<file path="src/rtl/serial_ripple_subtractor_if.sv">
// Operand/result bundle for the bit-serial subtractor: the controller (master)
// drives start and operands, the subtractor (slave) returns the result and status.
interface serial_ripple_subtractor_if #(
  parameter int WIDTH = 4
);
  logic             start;
  logic [WIDTH-1:0] a;
  logic [WIDTH-1:0] b;
  logic             bin;
  logic [WIDTH-1:0] diff;
  logic [WIDTH-1:0] bw;
  logic             bout;
  logic             busy;
  logic             done;

  modport master (output start, a, b, bin, input diff, bw, bout, busy, done);
  modport slave  (input start, a, b, bin, output diff, bw, bout, busy, done);
endinterface

</file>
<file path="src/rtl/serial_ripple_subtractor.sv">
// Bit-serial ripple-borrow subtractor: diff = a - b - bin, one bit per clock,
// LSB first, exposing the per-bit borrow chain. Results update atomically on done.
module srs_bit_cell (
  input  logic x,
  input  logic y,
  input  logic bi,
  output logic d,
  output logic bo
);
  assign d  = x ^ y ^ bi;
  assign bo = (~x & y) | (~(x ^ y) & bi);
endmodule

module serial_ripple_subtractor #(
  parameter int WIDTH = 4
) (
  input  logic                        clk,
  input  logic                        rst_n,
  serial_ripple_subtractor_if.slave   io
);
  localparam int IW = $clog2(WIDTH);

  typedef enum logic [1:0] {IDLE, RUN, DONE} state_e;

  state_e           state_q, state_d;
  logic [WIDTH-1:0] a_sh_q, a_sh_d, b_sh_q, b_sh_d;
  logic             br_q, br_d;
  logic [IW-1:0]    cnt_q, cnt_d;
  logic [WIDTH-1:0] dacc_q, dacc_d, bacc_q, bacc_d;
  logic [WIDTH-1:0] diff_q, diff_d, bw_q, bw_d;
  logic             busy_q, busy_d, done_q, done_d;
  logic             bit_d, bit_bo;

  srs_bit_cell u_cell (
    .x  (a_sh_q[0]),
    .y  (b_sh_q[0]),
    .bi (br_q),
    .d  (bit_d),
    .bo (bit_bo)
  );

  always_comb begin
    state_d = state_q;
    a_sh_d  = a_sh_q;
    b_sh_d  = b_sh_q;
    br_d    = br_q;
    cnt_d   = cnt_q;
    dacc_d  = dacc_q;
    bacc_d  = bacc_q;
    diff_d  = diff_q;
    bw_d    = bw_q;
    busy_d  = busy_q;
    done_d  = 1'b0;
    case (state_q)
      IDLE, DONE: begin
        // DONE accepts like IDLE so back-to-back ops need no idle gap
        if (io.start) begin
          state_d = RUN;
          a_sh_d  = io.a;
          b_sh_d  = io.b;
          br_d    = io.bin;
          cnt_d   = '0;
          dacc_d  = '0;
          bacc_d  = '0;
          busy_d  = 1'b1;
        end else begin
          state_d = IDLE;
          busy_d  = 1'b0;
        end
      end
      RUN: begin
        dacc_d[cnt_q] = bit_d;
        bacc_d[cnt_q] = bit_bo;
        br_d          = bit_bo;
        a_sh_d        = a_sh_q >> 1;
        b_sh_d        = b_sh_q >> 1;
        cnt_d         = cnt_q + IW'(1);
        if (cnt_q == IW'(WIDTH - 1)) begin
          // publish the full word in one edge so no partial result is seen
          diff_d  = dacc_d;
          bw_d    = bacc_d;
          busy_d  = 1'b0;
          done_d  = 1'b1;
          state_d = DONE;
        end
      end
      default: state_d = IDLE;
    endcase
  end

  always_ff @(posedge clk or negedge rst_n) begin
    if (!rst_n) begin
      state_q <= IDLE;
      a_sh_q  <= '0;
      b_sh_q  <= '0;
      br_q    <= 1'b0;
      cnt_q   <= '0;
      dacc_q  <= '0;
      bacc_q  <= '0;
      diff_q  <= '0;
      bw_q    <= '0;
      busy_q  <= 1'b0;
      done_q  <= 1'b0;
    end else begin
      state_q <= state_d;
      a_sh_q  <= a_sh_d;
      b_sh_q  <= b_sh_d;
      br_q    <= br_d;
      cnt_q   <= cnt_d;
      dacc_q  <= dacc_d;
      bacc_q  <= bacc_d;
      diff_q  <= diff_d;
      bw_q    <= bw_d;
      busy_q  <= busy_d;
      done_q  <= done_d;
    end
  end

  assign io.diff = diff_q;
  assign io.bw   = bw_q;
  assign io.bout = bw_q[WIDTH-1];
  assign io.busy = busy_q;
  assign io.done = done_q;
endmodule

</file>
<file path="src/flat_wrapper.sv">
// flat-port wrapper written by rule: the top's interface ports become plain ports
module serial_ripple_subtractor_flat 
#(
  parameter int WIDTH = 4
)
  (clk, rst_n, io_start, io_a, io_b, io_bin, io_diff, io_bw, io_bout, io_busy, io_done);
  serial_ripple_subtractor_if #(.WIDTH(WIDTH)) io_i ();
  input  logic clk;
  input  logic rst_n;
  input wire logic [$bits(io_i.start)-1:0] io_start;
  input wire logic [$bits(io_i.a)-1:0] io_a;
  input wire logic [$bits(io_i.b)-1:0] io_b;
  input wire logic [$bits(io_i.bin)-1:0] io_bin;
  output wire logic [$bits(io_i.diff)-1:0] io_diff;
  output wire logic [$bits(io_i.bw)-1:0] io_bw;
  output wire logic [$bits(io_i.bout)-1:0] io_bout;
  output wire logic [$bits(io_i.busy)-1:0] io_busy;
  output wire logic [$bits(io_i.done)-1:0] io_done;
  assign io_i.start = io_start;
  assign io_i.a = io_a;
  assign io_i.b = io_b;
  assign io_i.bin = io_bin;
  assign io_diff = io_i.diff;
  assign io_bw = io_i.bw;
  assign io_bout = io_i.bout;
  assign io_busy = io_i.busy;
  assign io_done = io_i.done;
  serial_ripple_subtractor #(.WIDTH(WIDTH)) u_core (.clk(clk), .rst_n(rst_n), .io(io_i));
endmodule
</file>
<file path="config.mk">
export PLATFORM = asap7
export DESIGN_NAME = serial_ripple_subtractor_flat
export DESIGN_NICKNAME = d
export VERILOG_FILES = /design/src/rtl/serial_ripple_subtractor_if.sv /design/src/rtl/serial_ripple_subtractor.sv /design/src/flat_wrapper.sv
export SDC_FILE = /design/constraint.sdc
export NUM_CORES = 1
export LEC_CHECK = 0
export BUFFER_PORTS_ARGS = -buffer_cell BUFx3_ASAP7_75t_R
export CAP_MARGIN = 20
export CORE_UTILIZATION = 40
export CORNER = TC
export DETAILED_ROUTE_END_ITERATION = 10
export GPL_ROUTABILITY_DRIVEN = 0
export PLACE_DENSITY = 0.6
export SETUP_SLACK_MARGIN = 40.0
export SYNTH_ARGS = -nofsm -noshare
export SYNTH_HDL_FRONTEND = slang
export SYNTH_SLANG_ARGS = --single-unit
</file>
<file path="constraint.sdc">
# times in ps, capacitances in fF
create_clock -name clk -period 552 [get_ports clk]
set_input_delay 110.4 -clock clk [delete_from_list [all_inputs] [get_ports clk]]
set_output_delay 110.4 -clock clk [all_outputs]
set_load 2 [all_outputs]
</file>
Word level (Yosys, flattened, before mapping)
Cells that the tools add are included.
{ "word_totals": {"reg_bits": 31, "latchBits": 0, "ram_bits": 0, "mem_bits_ro": 0, "input_bits": 12, "out_inout_bits": 11, "word_cells": 56, "memories": 0} }
{ "classes": {"n_addsub": 1, "mul": 0, "div_mod_pow": 0, "n_lt_le_gt_ge": 2, "n_eq_ne": 5, "shift": 0, "mux": 23, "bitwise_logic": 7, "n_reduce_logical": 7} }
{ "ops": {"columns": ["operator", "n"], "rows": [
  ["4-bit one-hot mux with 2 select lines", 4],
  ["4-bit two-way mux", 3],
  ["4-bit bitwise mux", 2],
  ["2-bit one-hot mux with 2 select lines", 2],
  ["1-bit two-way mux", 7],
  ["2-bit AND reduction", 3],
  ["2-bit == test, second input constant", 2],
  ["2-bit two-way mux", 2],
  ["1-bit one-hot mux with 2 select lines", 2],
  ["2-bit by 3-bit less-than comparator with 1-bit output, second input constant", 1],
  ["2-bit by 1-bit adder with 2-bit output, second input constant", 1],
  ["1-bit AND", 2],
  ["1-bit demux with 2-bit select", 1],
  ["2-bit by 1-bit == test with 1-bit output, second input constant", 1],
  ["2-bit by 1-bit >= comparator with 1-bit output, second input constant", 1],
  ["2-bit logical NOT", 1],
  ["2-bit by 1-bit != test with 1-bit output, second input constant", 1],
  ["2-bit != test, second input constant", 1],
  ["1-bit NOT", 2],
  ["2-bit nonzero test", 1],
  ["2-bit OR reduction", 1],
  ["1-bit bitwise XOR", 2],
  ["1-bit logical AND", 1],
  ["1-bit bitwise OR", 1]
]} }

Logic depth before layout (Yosys ltp)
Gate-level depths: netlist of run 1.
{ "logic_depth": {"depth_word": 6, "depth_mapped": 5, "depth_no_buf": 5} }

By module
From an unflattened synthesis of run 1, not the netlist that was laid out.
{ "hier_totals": {"hier_cells": 135, "area_unflattened_um2": 19.814} }
{ "by_module_without_submodules": {"columns": ["module", "instances", "cells_each", "area_per_inst_um2", "seq_area_each_um2"], "rows": [
  ["serial_ripple_subtractor", 1, 132, 19.464, 10.993],
  ["srs_bit_cell", 1, 3, 0.350, 0.000]
]} }

Least setup slack after synthesis of run 1
OpenSTA, ideal clock, no wires.
{ "synth_timing": {"path_kind": "input to register", "startpoint": "input port io_start", "endpoint": "register u_core.cnt_q[1]", "setup_time_ps": 21.5, "arrival_time_ps": 211.8, "required_ps": 530.5, "slack_ps": 318.6, "cell_stages": 4, "path_cell_list": "NAND2x1 OA21x2 BUFx2 AO221x1"} }
{ "synth_between": {"elab_chain_len": 2} }
{ "synth_rtl": {"columns": ["item", "line", "rtl"], "rows": [
  ["start: declaration", "flat_wrapper.sv:10", "input wire logic [$bits(io_i.start)-1:0] io_start;"],
  ["2-bit != test (no line)", null, null],
  ["2-bit AND reduction (no line)", null, null],
  ["end signal: assignment", "serial_ripple_subtractor.sv:109", "cnt_q <= cnt_d;"],
  ["end: declaration", "serial_ripple_subtractor.sv:28", "logic [IW-1:0] cnt_q, cnt_d;"]
]} }
Every way passes these cells.
A chain may end at the register's enable or synchronous reset.

Worst setup path in the final report of run 1
{ "layout_timing": {"startpoint": "register u_core.state_q[1]", "endpoint": "register u_core.busy_q (netlist: u_core.io.busy)"} }
{ "layout_between": {"elab_chain_len": 4} }
{ "layout_rtl": {"columns": ["item", "line", "rtl"], "rows": [
  ["start: declaration", "serial_ripple_subtractor.sv:25", "state_e state_q, state_d;"],
  ["start signal: assignment", "serial_ripple_subtractor.sv:105", "state_q <= state_d;"],
  ["2-bit == test or 2-bit logical NOT (tied branches)", "serial_ripple_subtractor.sv:54", "case (state_q)"],
  ["2-bit OR reduction", "serial_ripple_subtractor.sv:54", null],
  ["2-bit nonzero test (no line)", null, null],
  ["2-bit AND reduction (no line)", null, null],
  ["end signal: assignment", "serial_ripple_subtractor.sv:114", "busy_q <= busy_d;"],
  ["end: declaration", "serial_ripple_subtractor.sv:31", "logic busy_q, busy_d, done_q, done_d;"]
]} }
Parallel ways exist; a longest one is shown, timed or not.

==> out/qor.yml, run 1 <==
status: "finished clean"
post_synthesis_area_per_instance_um2: 0.151
wirelength_m2_um: 128
path_class: "flop to flop"
route.m4.wl_um: 28
first_pass_grt_wire_length_um: 563
static-leakage-power_nw: 14.2
cts_setup_buffers: 0
main_flop_type_after_synthesis: "DFFASRHQNx1_ASAP7_75t_R"
dieHeight_um: 8.98
slowest_stage: "DFFASRHQNx1_ASAP7_75t_R"
rsz0062_at_grt: "false"
ant_nets: 0
number_of_clock_sinks: 29
power.ir.vdd_worst_uv: 2220
netlist_instances: 129
worst-path-max-fanout: 20
synth.most_common_cell: "INVx1_ASAP7_75t_R"
critical_path_required_ps: 600
ys_seq_area_share_pct: 56.4
route.detailed.drc: 0
drt_iter0_markers: 58
cts.repair.resized: 0
start_util_pct: 41.8
fmax_mhz: 3540
finalCritPeriodShare_pct: 51.2
grt-ovfl-total: 0
clk_transition_reported_paths_ps: 27
clockBufferDepth: 2
core-area_um2: 46.7
drv_cap: 0
overall_via_count_from_detail_route: 1340
cts_max_level: 2
yosysTopAreaCellShare_pct: 56.4
drt-vias-per-instance: 5.83
slew-limit-headroom_pct: 59.5
clock_tree.root_cell: "BUFx2_ASAP7_75t_R"
die-area_um2: 80.7
area_growth_pct: 24.9
largest_net_degree_at_the_start_of_global_routing: 30
min_cycle_time_layout_ps: 282
setup_crit_end_kind: "flop"
synth_top_area_cell: "DFFASRHQNx1_ASAP7_75t_R"
numCtsBuffers: 5
highest_layer: "M5"
yosysUniqueCellTypes: 20
finalHoldWorstSlack_ps: 56.9
worst_ep_arrival_time_ps: 331
drive_above_1_share_pct: 21.1
die_x_um: 8.98
worstSkewPairLatency_ps: 50
finalWorstSetupSlack_ps: 270
finish.net_count: 192
dpl_worst_slack_ps: 274
antenna-diode-count: 0
final_hold_viol_count: 0
drtPass1Iterations: 4
synth.cell_area_um2: 19.5
cp_cell_sequence: "INVx1 -> OR4x1 -> AO21x2"
synth.yosys.warnings: 1
setup-tns-final_ps: 0
clock_tree_from_tritoncts: "built"
dp_hpwl_um: 252
synth.top_cells.by_count: "INVx1_ASAP7_75t_R, DFFASRHQNx1_ASAP7_75t_R, AND3x1_ASAP7_75t_R, AO221x1_ASAP7_75t_R, AO32x1_ASAP7_75t_R"
grt_pass1_vias: 1247
postRouteWirelength_um: 339
count_of_hold_fix_buffers_inserted_at_cts: 0
port-buffer-count: 22
crit_path_start_kind: "flop"
tightest_slew_ps: 129
yosys_register_bits: 29
num_io_pins: 23
rows: 25
asyncSetResetFlopFracSynth_pct: 100
dr_wl_m3_um: 163
setup_viol_count_final: 0
drv_slew: 0
power_density_over_the_cells_nw_per_um2: 12100
combined_global_route_utilization_of_all_metal_layers_pct: 5.71
hold_path_class: "flop to flop"
crit_path_max_incr_delay_ps: 116
fin_worst_skew_ps: 4.45
cells_taking_the_most_area_after_synthesis: "DFFASRHQNx1_ASAP7_75t_R, INVx1_ASAP7_75t_R, AO221x1_ASAP7_75t_R"
detail_route.wl_per_cell_um: 1.47
fin_total_pwr_w: 0.000296
-- worst max-delay path: cells and delay by family, from the launching register on --
kind | cells | cell delay [ps]
AOI/OAI and AO/OA | 1 | 42
buffers and inverters | 1 | 43
DFF | 1 | 116
and+or+nand+nor | 1 | 78
-- final timing paths --
| kind | from | end | slack, ps | cells past startpoint |
|---|---|---|---|---|
| max | u_core.state_q[1]$_DFFE_PN0P_ | u_core.io.busy$_DFFE_PN0P_ | 270 | 3 |
| min | u_core.io.diff[2]$_DFFE_PN0P_ | u_core.io.diff[2]$_DFFE_PN0P_ | 57 | 1 |
| max reg2reg | u_core.state_q[1]$_DFFE_PN0P_ | u_core.io.busy$_DFFE_PN0P_ | 270 | 3 |
| min reg2reg | u_core.io.diff[2]$_DFFE_PN0P_ | u_core.io.diff[2]$_DFFE_PN0P_ | 57 | 1 |
| max in group asynchronous | rst_n | u_core.io.bw[1]$_DFFE_PN0P_ | 461 | 1 |
| min in group asynchronous | rst_n | u_core.a_sh_q[2]$_DFFE_PN0P_ | 65 | 1 |
-- power by group --
group / internal, W / leakage [nW] / switching [W]
Clock: 0.0000287 / 1.13 / 0.0000205
Combinational: 0.0000627 / 8.27 / 0.0000668
Sequential: 0.0000956 / 4.77 / 0.0000216
-- cell usage in the layout, fill, tap and decap left out --
cell and n:
AO32x1_ASAP7_75t_R 8, AO21x2_ASAP7_75t_R 2, AND5x1_ASAP7_75t_R 2, BUFx10_ASAP7_75t_R 1, TIEHIx1_ASAP7_75t_R 29, AO21x1_ASAP7_75t_R 5, BUFx3_ASAP7_75t_R 22, BUFx2_ASAP7_75t_R 5
AND4x1_ASAP7_75t_R 7, BUFx8_ASAP7_75t_R 2, DFFASRHQNx1_ASAP7_75t_R 29, OA21x2_ASAP7_75t_R 1, OR4x1_ASAP7_75t_R 4, AO221x1_ASAP7_75t_R 8, AND2x2_ASAP7_75t_R 5, NOR2x1_ASAP7_75t_R 2
INVx1_ASAP7_75t_R 33, AOI21x1_ASAP7_75t_R 4, FAx1_ASAP7_75t_R 1, AND3x1_ASAP7_75t_R 9, NAND2x1_ASAP7_75t_R 1
-- state kept, by name, indices dropped and copies added, names as in the netlist --
| register | cells |
|---|---|
| u_core.dacc_q | 3 |
| u_core.bacc_q | 3 |
| u_core.io.bw | 4 |
| u_core.b_sh_q | 4 |
| u_core.br_q | 1 |
| u_core.a_sh_q | 4 |
| u_core.io.busy | 1 |
| u_core.state_q | 2 |
| u_core.io.done | 1 |
| u_core.io.diff | 4 |
| u_core.cnt_q | 2 |
-- stage by stage --
step                instance area [um^2]  util (%)  instances
floorplan                           20.7         -        157
global placement                    23.4      50.2        222
detailed placement                  23.4      50.2        222
CTS                                 24.4      52.2        230
global route                        24.4      52.2        230
finish                              24.4      52.2        230
-- layer usage --
| metal | track usage [%] | vias up |
|---|---|---|
| M1 | - | 511 |
| M2 | 12.5 | 727 |
| M3 | 10.5 | 77 |
| M4 | 2.41 | 25 |
| M5 | 2.69 | 0 |
| M6 | 0 | 0 |
| M7 | 0 | - |
-- logic make-up after synthesis --
kind of cell	share of synthesized area, %
DFF	56.4
and+or+nand+nor	14.6
buffers and inverters	10.8
adders and majority gates	1.05
AOI/OAI and AO/OA	17.0
other	0.224
-- area by class of cell --
| class | instances | area, um^2 |
|---|---|---|
| multi-input cells | 59 | 6.36 |
| fillers | 250 | 22.3 |
| flip-flops and latches | 29 | 11.0 |
| inverters | 33 | 1.44 |
| tie cells | 29 | 1.27 |
| repair buffers | 22 | 1.92 |
| well taps | 50 | 1.46 |
| clock buffers | 8 | 0.919 |
Note: power is estimated with default switching activity, not from simulation.
==> run 2: changes to the inputs <==
==> constraint.sdc (replaced) <==
# times in ps, capacitances in fF
create_clock -name clk -period 290 [get_ports clk]
set_input_delay 58 -clock clk [delete_from_list [all_inputs] [get_ports clk]]
set_output_delay 58 -clock clk [all_outputs]
set_load 2 [all_outputs]
==> out/qor.yml, run 2 (same netlist as run 1, synthesis figures left out) <==
rsz0062_at_grt: "false"
setup-tns-final_ps: 0  # unchanged
final_hold_viol_count: 0  # unchanged
fmax_mhz: 4290  # +21%
worstReg2RegStart: "u_core.state_q[0]$_DFFE_PN0P_"
clock_tree.root_cell: "BUFx2_ASAP7_75t_R"
setup_viol_count_final: 0  # unchanged
worst-path-max-fanout: 19  # -5.0%
drt-vias-per-instance: 5.86  # +0.62%
path_class: "flop to flop"
num_io_pins: 23  # unchanged
min_cycle_time_layout_ps: 233  # -49.1 ps
crit_path_start_kind: "flop"
cts_max_level: 2  # unchanged
finalHoldWorstSlack_ps: 12.3  # -44.6 ps
postRouteWirelength_um: 369  # +8.8%
worstSkewPairLatency_ps: 49  # about the same
clock_tree_from_tritoncts: "built"
critical_path.n_buffers_inverters: 1  # unchanged
dieHeight_um: 8.98  # unchanged
grt-ovfl-total: 0  # unchanged
die_x_um: 8.98  # unchanged
detail_route.wl_per_cell_um: 1.59  # +7.9%
die-area_um2: 80.7  # unchanged
antenna-diode-count: 0  # unchanged
core-area_um2: 46.7  # unchanged
hold_path_class: "primary input to asynchronous set/reset pin"
finish.net_count: 194  # +1.0%
cp_cell_sequence: "INVx2 -> AND3x1 -> AO32x1"
slowest_stage: "DFFASRHQNx1_ASAP7_75t_R"
ant_nets: 0  # unchanged
r2r_end: "u_core.bacc_q[2]$_DFFE_PN0P_"
grt_pass1_vias: 1301  # +4.3%
route.detailed.drc: 0  # unchanged
drive_above_1_share_pct: 22.5  # +1.4 points
rows: 25  # unchanged
fin_worst_skew_ps: 4.06  # -0.393 ps
kind_of_cell_adding_the_most_delay_to_the_critical_path: "flip-flops"
drt_iter0_markers: 39  # -33%
static-leakage-power_nw: 14.4  # +1.5%
first_pass_grt_wire_length_um: 590  # +4.8%
drtPass1Iterations: 4  # unchanged
combined_global_route_utilization_of_all_metal_layers_pct: 5.96  # +0.25 points
status: "finished clean"
r2r_cells: 3  # unchanged
worst_ep_arrival_time_ps: 265  # -65 ps
reg2reg_setup_slack_ps: 57  # -213 ps
slew-limit-headroom_pct: 69.8  # +10 points
finalCritPeriodShare_pct: 80.5  # +29 points
drv_slew: 0  # unchanged
numCtsBuffers: 5  # unchanged
power_density_over_the_cells_nw_per_um2: 23200  # +91%
crit_path_max_incr_delay_ps: 90  # -26 ps
commonest_non_fill_non_tap_cell_in_the_layout: "INVx1_ASAP7_75t_R"
drv_cap: 0  # unchanged
final_cell_mix: "INVx1_ASAP7_75t_R, DFFASRHQNx1_ASAP7_75t_R, TIEHIx1_ASAP7_75t_R, BUFx3_ASAP7_75t_R, AND3x1_ASAP7_75t_R"
setup_crit_end_kind: "flop"
dp_hpwl_um: 269  # +6.4%
final.fill_count: 252  # +0.80%
port-buffer-count: 22  # unchanged
start_util_pct: 41.8  # unchanged
number_of_clock_sinks: 29  # unchanged
largest_net_degree_at_the_start_of_global_routing: 30  # unchanged
critical_path_required_ps: 322  # -278 ps
tightest_slew_ps: 96.7  # -32.8 ps
clockBufferDepth: 2  # unchanged
overall_via_count_from_detail_route: 1360  # +1.5%
clk_transition_reported_paths_ps: 28  # about the same
power.ir.vdd_worst_uv: 4420  # +99%
area_growth_pct: 25.5
-- run 2: cell count changes in the layout (fill, tap and decap cells not counted), sizes merged --
cell and delta:
BUF +2
-- run 2: worst max-delay path by stage --
stage                                  startpoint                           end  slack [ps]  cells past startpoint
floorplan           u_core.state_q[0]$_DFFE_PN0P_   u_core.cnt_q[1]$_DFFE_PN0P_          87                      4
global placement    u_core.state_q[0]$_DFFE_PN0P_  u_core.bacc_q[2]$_DFFE_PN0P_          40                      3
detailed placement  u_core.state_q[0]$_DFFE_PN0P_  u_core.bacc_q[0]$_DFFE_PN0P_          31                      3
CTS                 u_core.state_q[0]$_DFFE_PN0P_  u_core.bacc_q[2]$_DFFE_PN0P_          58                      3
global route        u_core.state_q[0]$_DFFE_PN0P_  u_core.bacc_q[2]$_DFFE_PN0P_          48                      3
finish              u_core.state_q[0]$_DFFE_PN0P_  u_core.bacc_q[2]$_DFFE_PN0P_          57                      3
-- run 2: layout make-up --
class	count	area, um^2	area share, %
clock buffer	8	0.846	3.45
inverter	33	1.46	5.96
multi-input combinational	59	6.36	26.0
sequential	29	11.0	44.9
tap	50	1.46	5.96
tie	29	1.27	5.18
timing repair buffer	24	2.10	8.58
-- run 2: what timing repair did --
action / CTS / global route
hold buffers: 0 / 0
gates resized for setup: 1 / 0
setup buffers: 0 / 0
endpoints found under the setup margin: 9 / 0
-- run 2: power by group --
part	leakage, nW	internal (W)	switching, W
clock network	1.02	0.0000496	0.0000406
registers	4.77	0.000182	0.0000343
logic	8.59	0.000123	0.000138
-- run 2: metal layers --
| metal | vias up | routed length [um] | global-route usage (%) |
|---|---|---|---|
| M7 | - | 0 | 0 |
| M1 | 515 | - | - |
| M5 | 0 | 13 | 2.25 |
| M3 | 75 | 180 | 11.6 |
| M4 | 19 | 31 | 2.52 |
| M6 | 0 | 0 | 0 |
| M2 | 751 | 142 | 12.9 |
-- run 2: stage by stage --
stage                     setup WS, ps  total power, W  area, um^2  utilization, %  std cells
final                             56.7        0.000568        24.5            52.5        232
after global routing              47.6        0.000589        24.5            52.5        232
after floorplan                   86.7        0.000428        20.7               -        157
after CTS                         58.1        0.000570        24.5            52.5        232
after global placement            39.6        0.000477        23.6            50.6        224
after detailed placement          30.6        0.000481        23.6            50.6        224
-- run 2: worst register-to-register path, stage by stage, from the launching register on --
cell                     delay (ps)
DFFASRHQNx1_ASAP7_75t_R          90
INVx2_ASAP7_75t_R                49
AND3x1_ASAP7_75t_R               46
AO32x1_ASAP7_75t_R               30
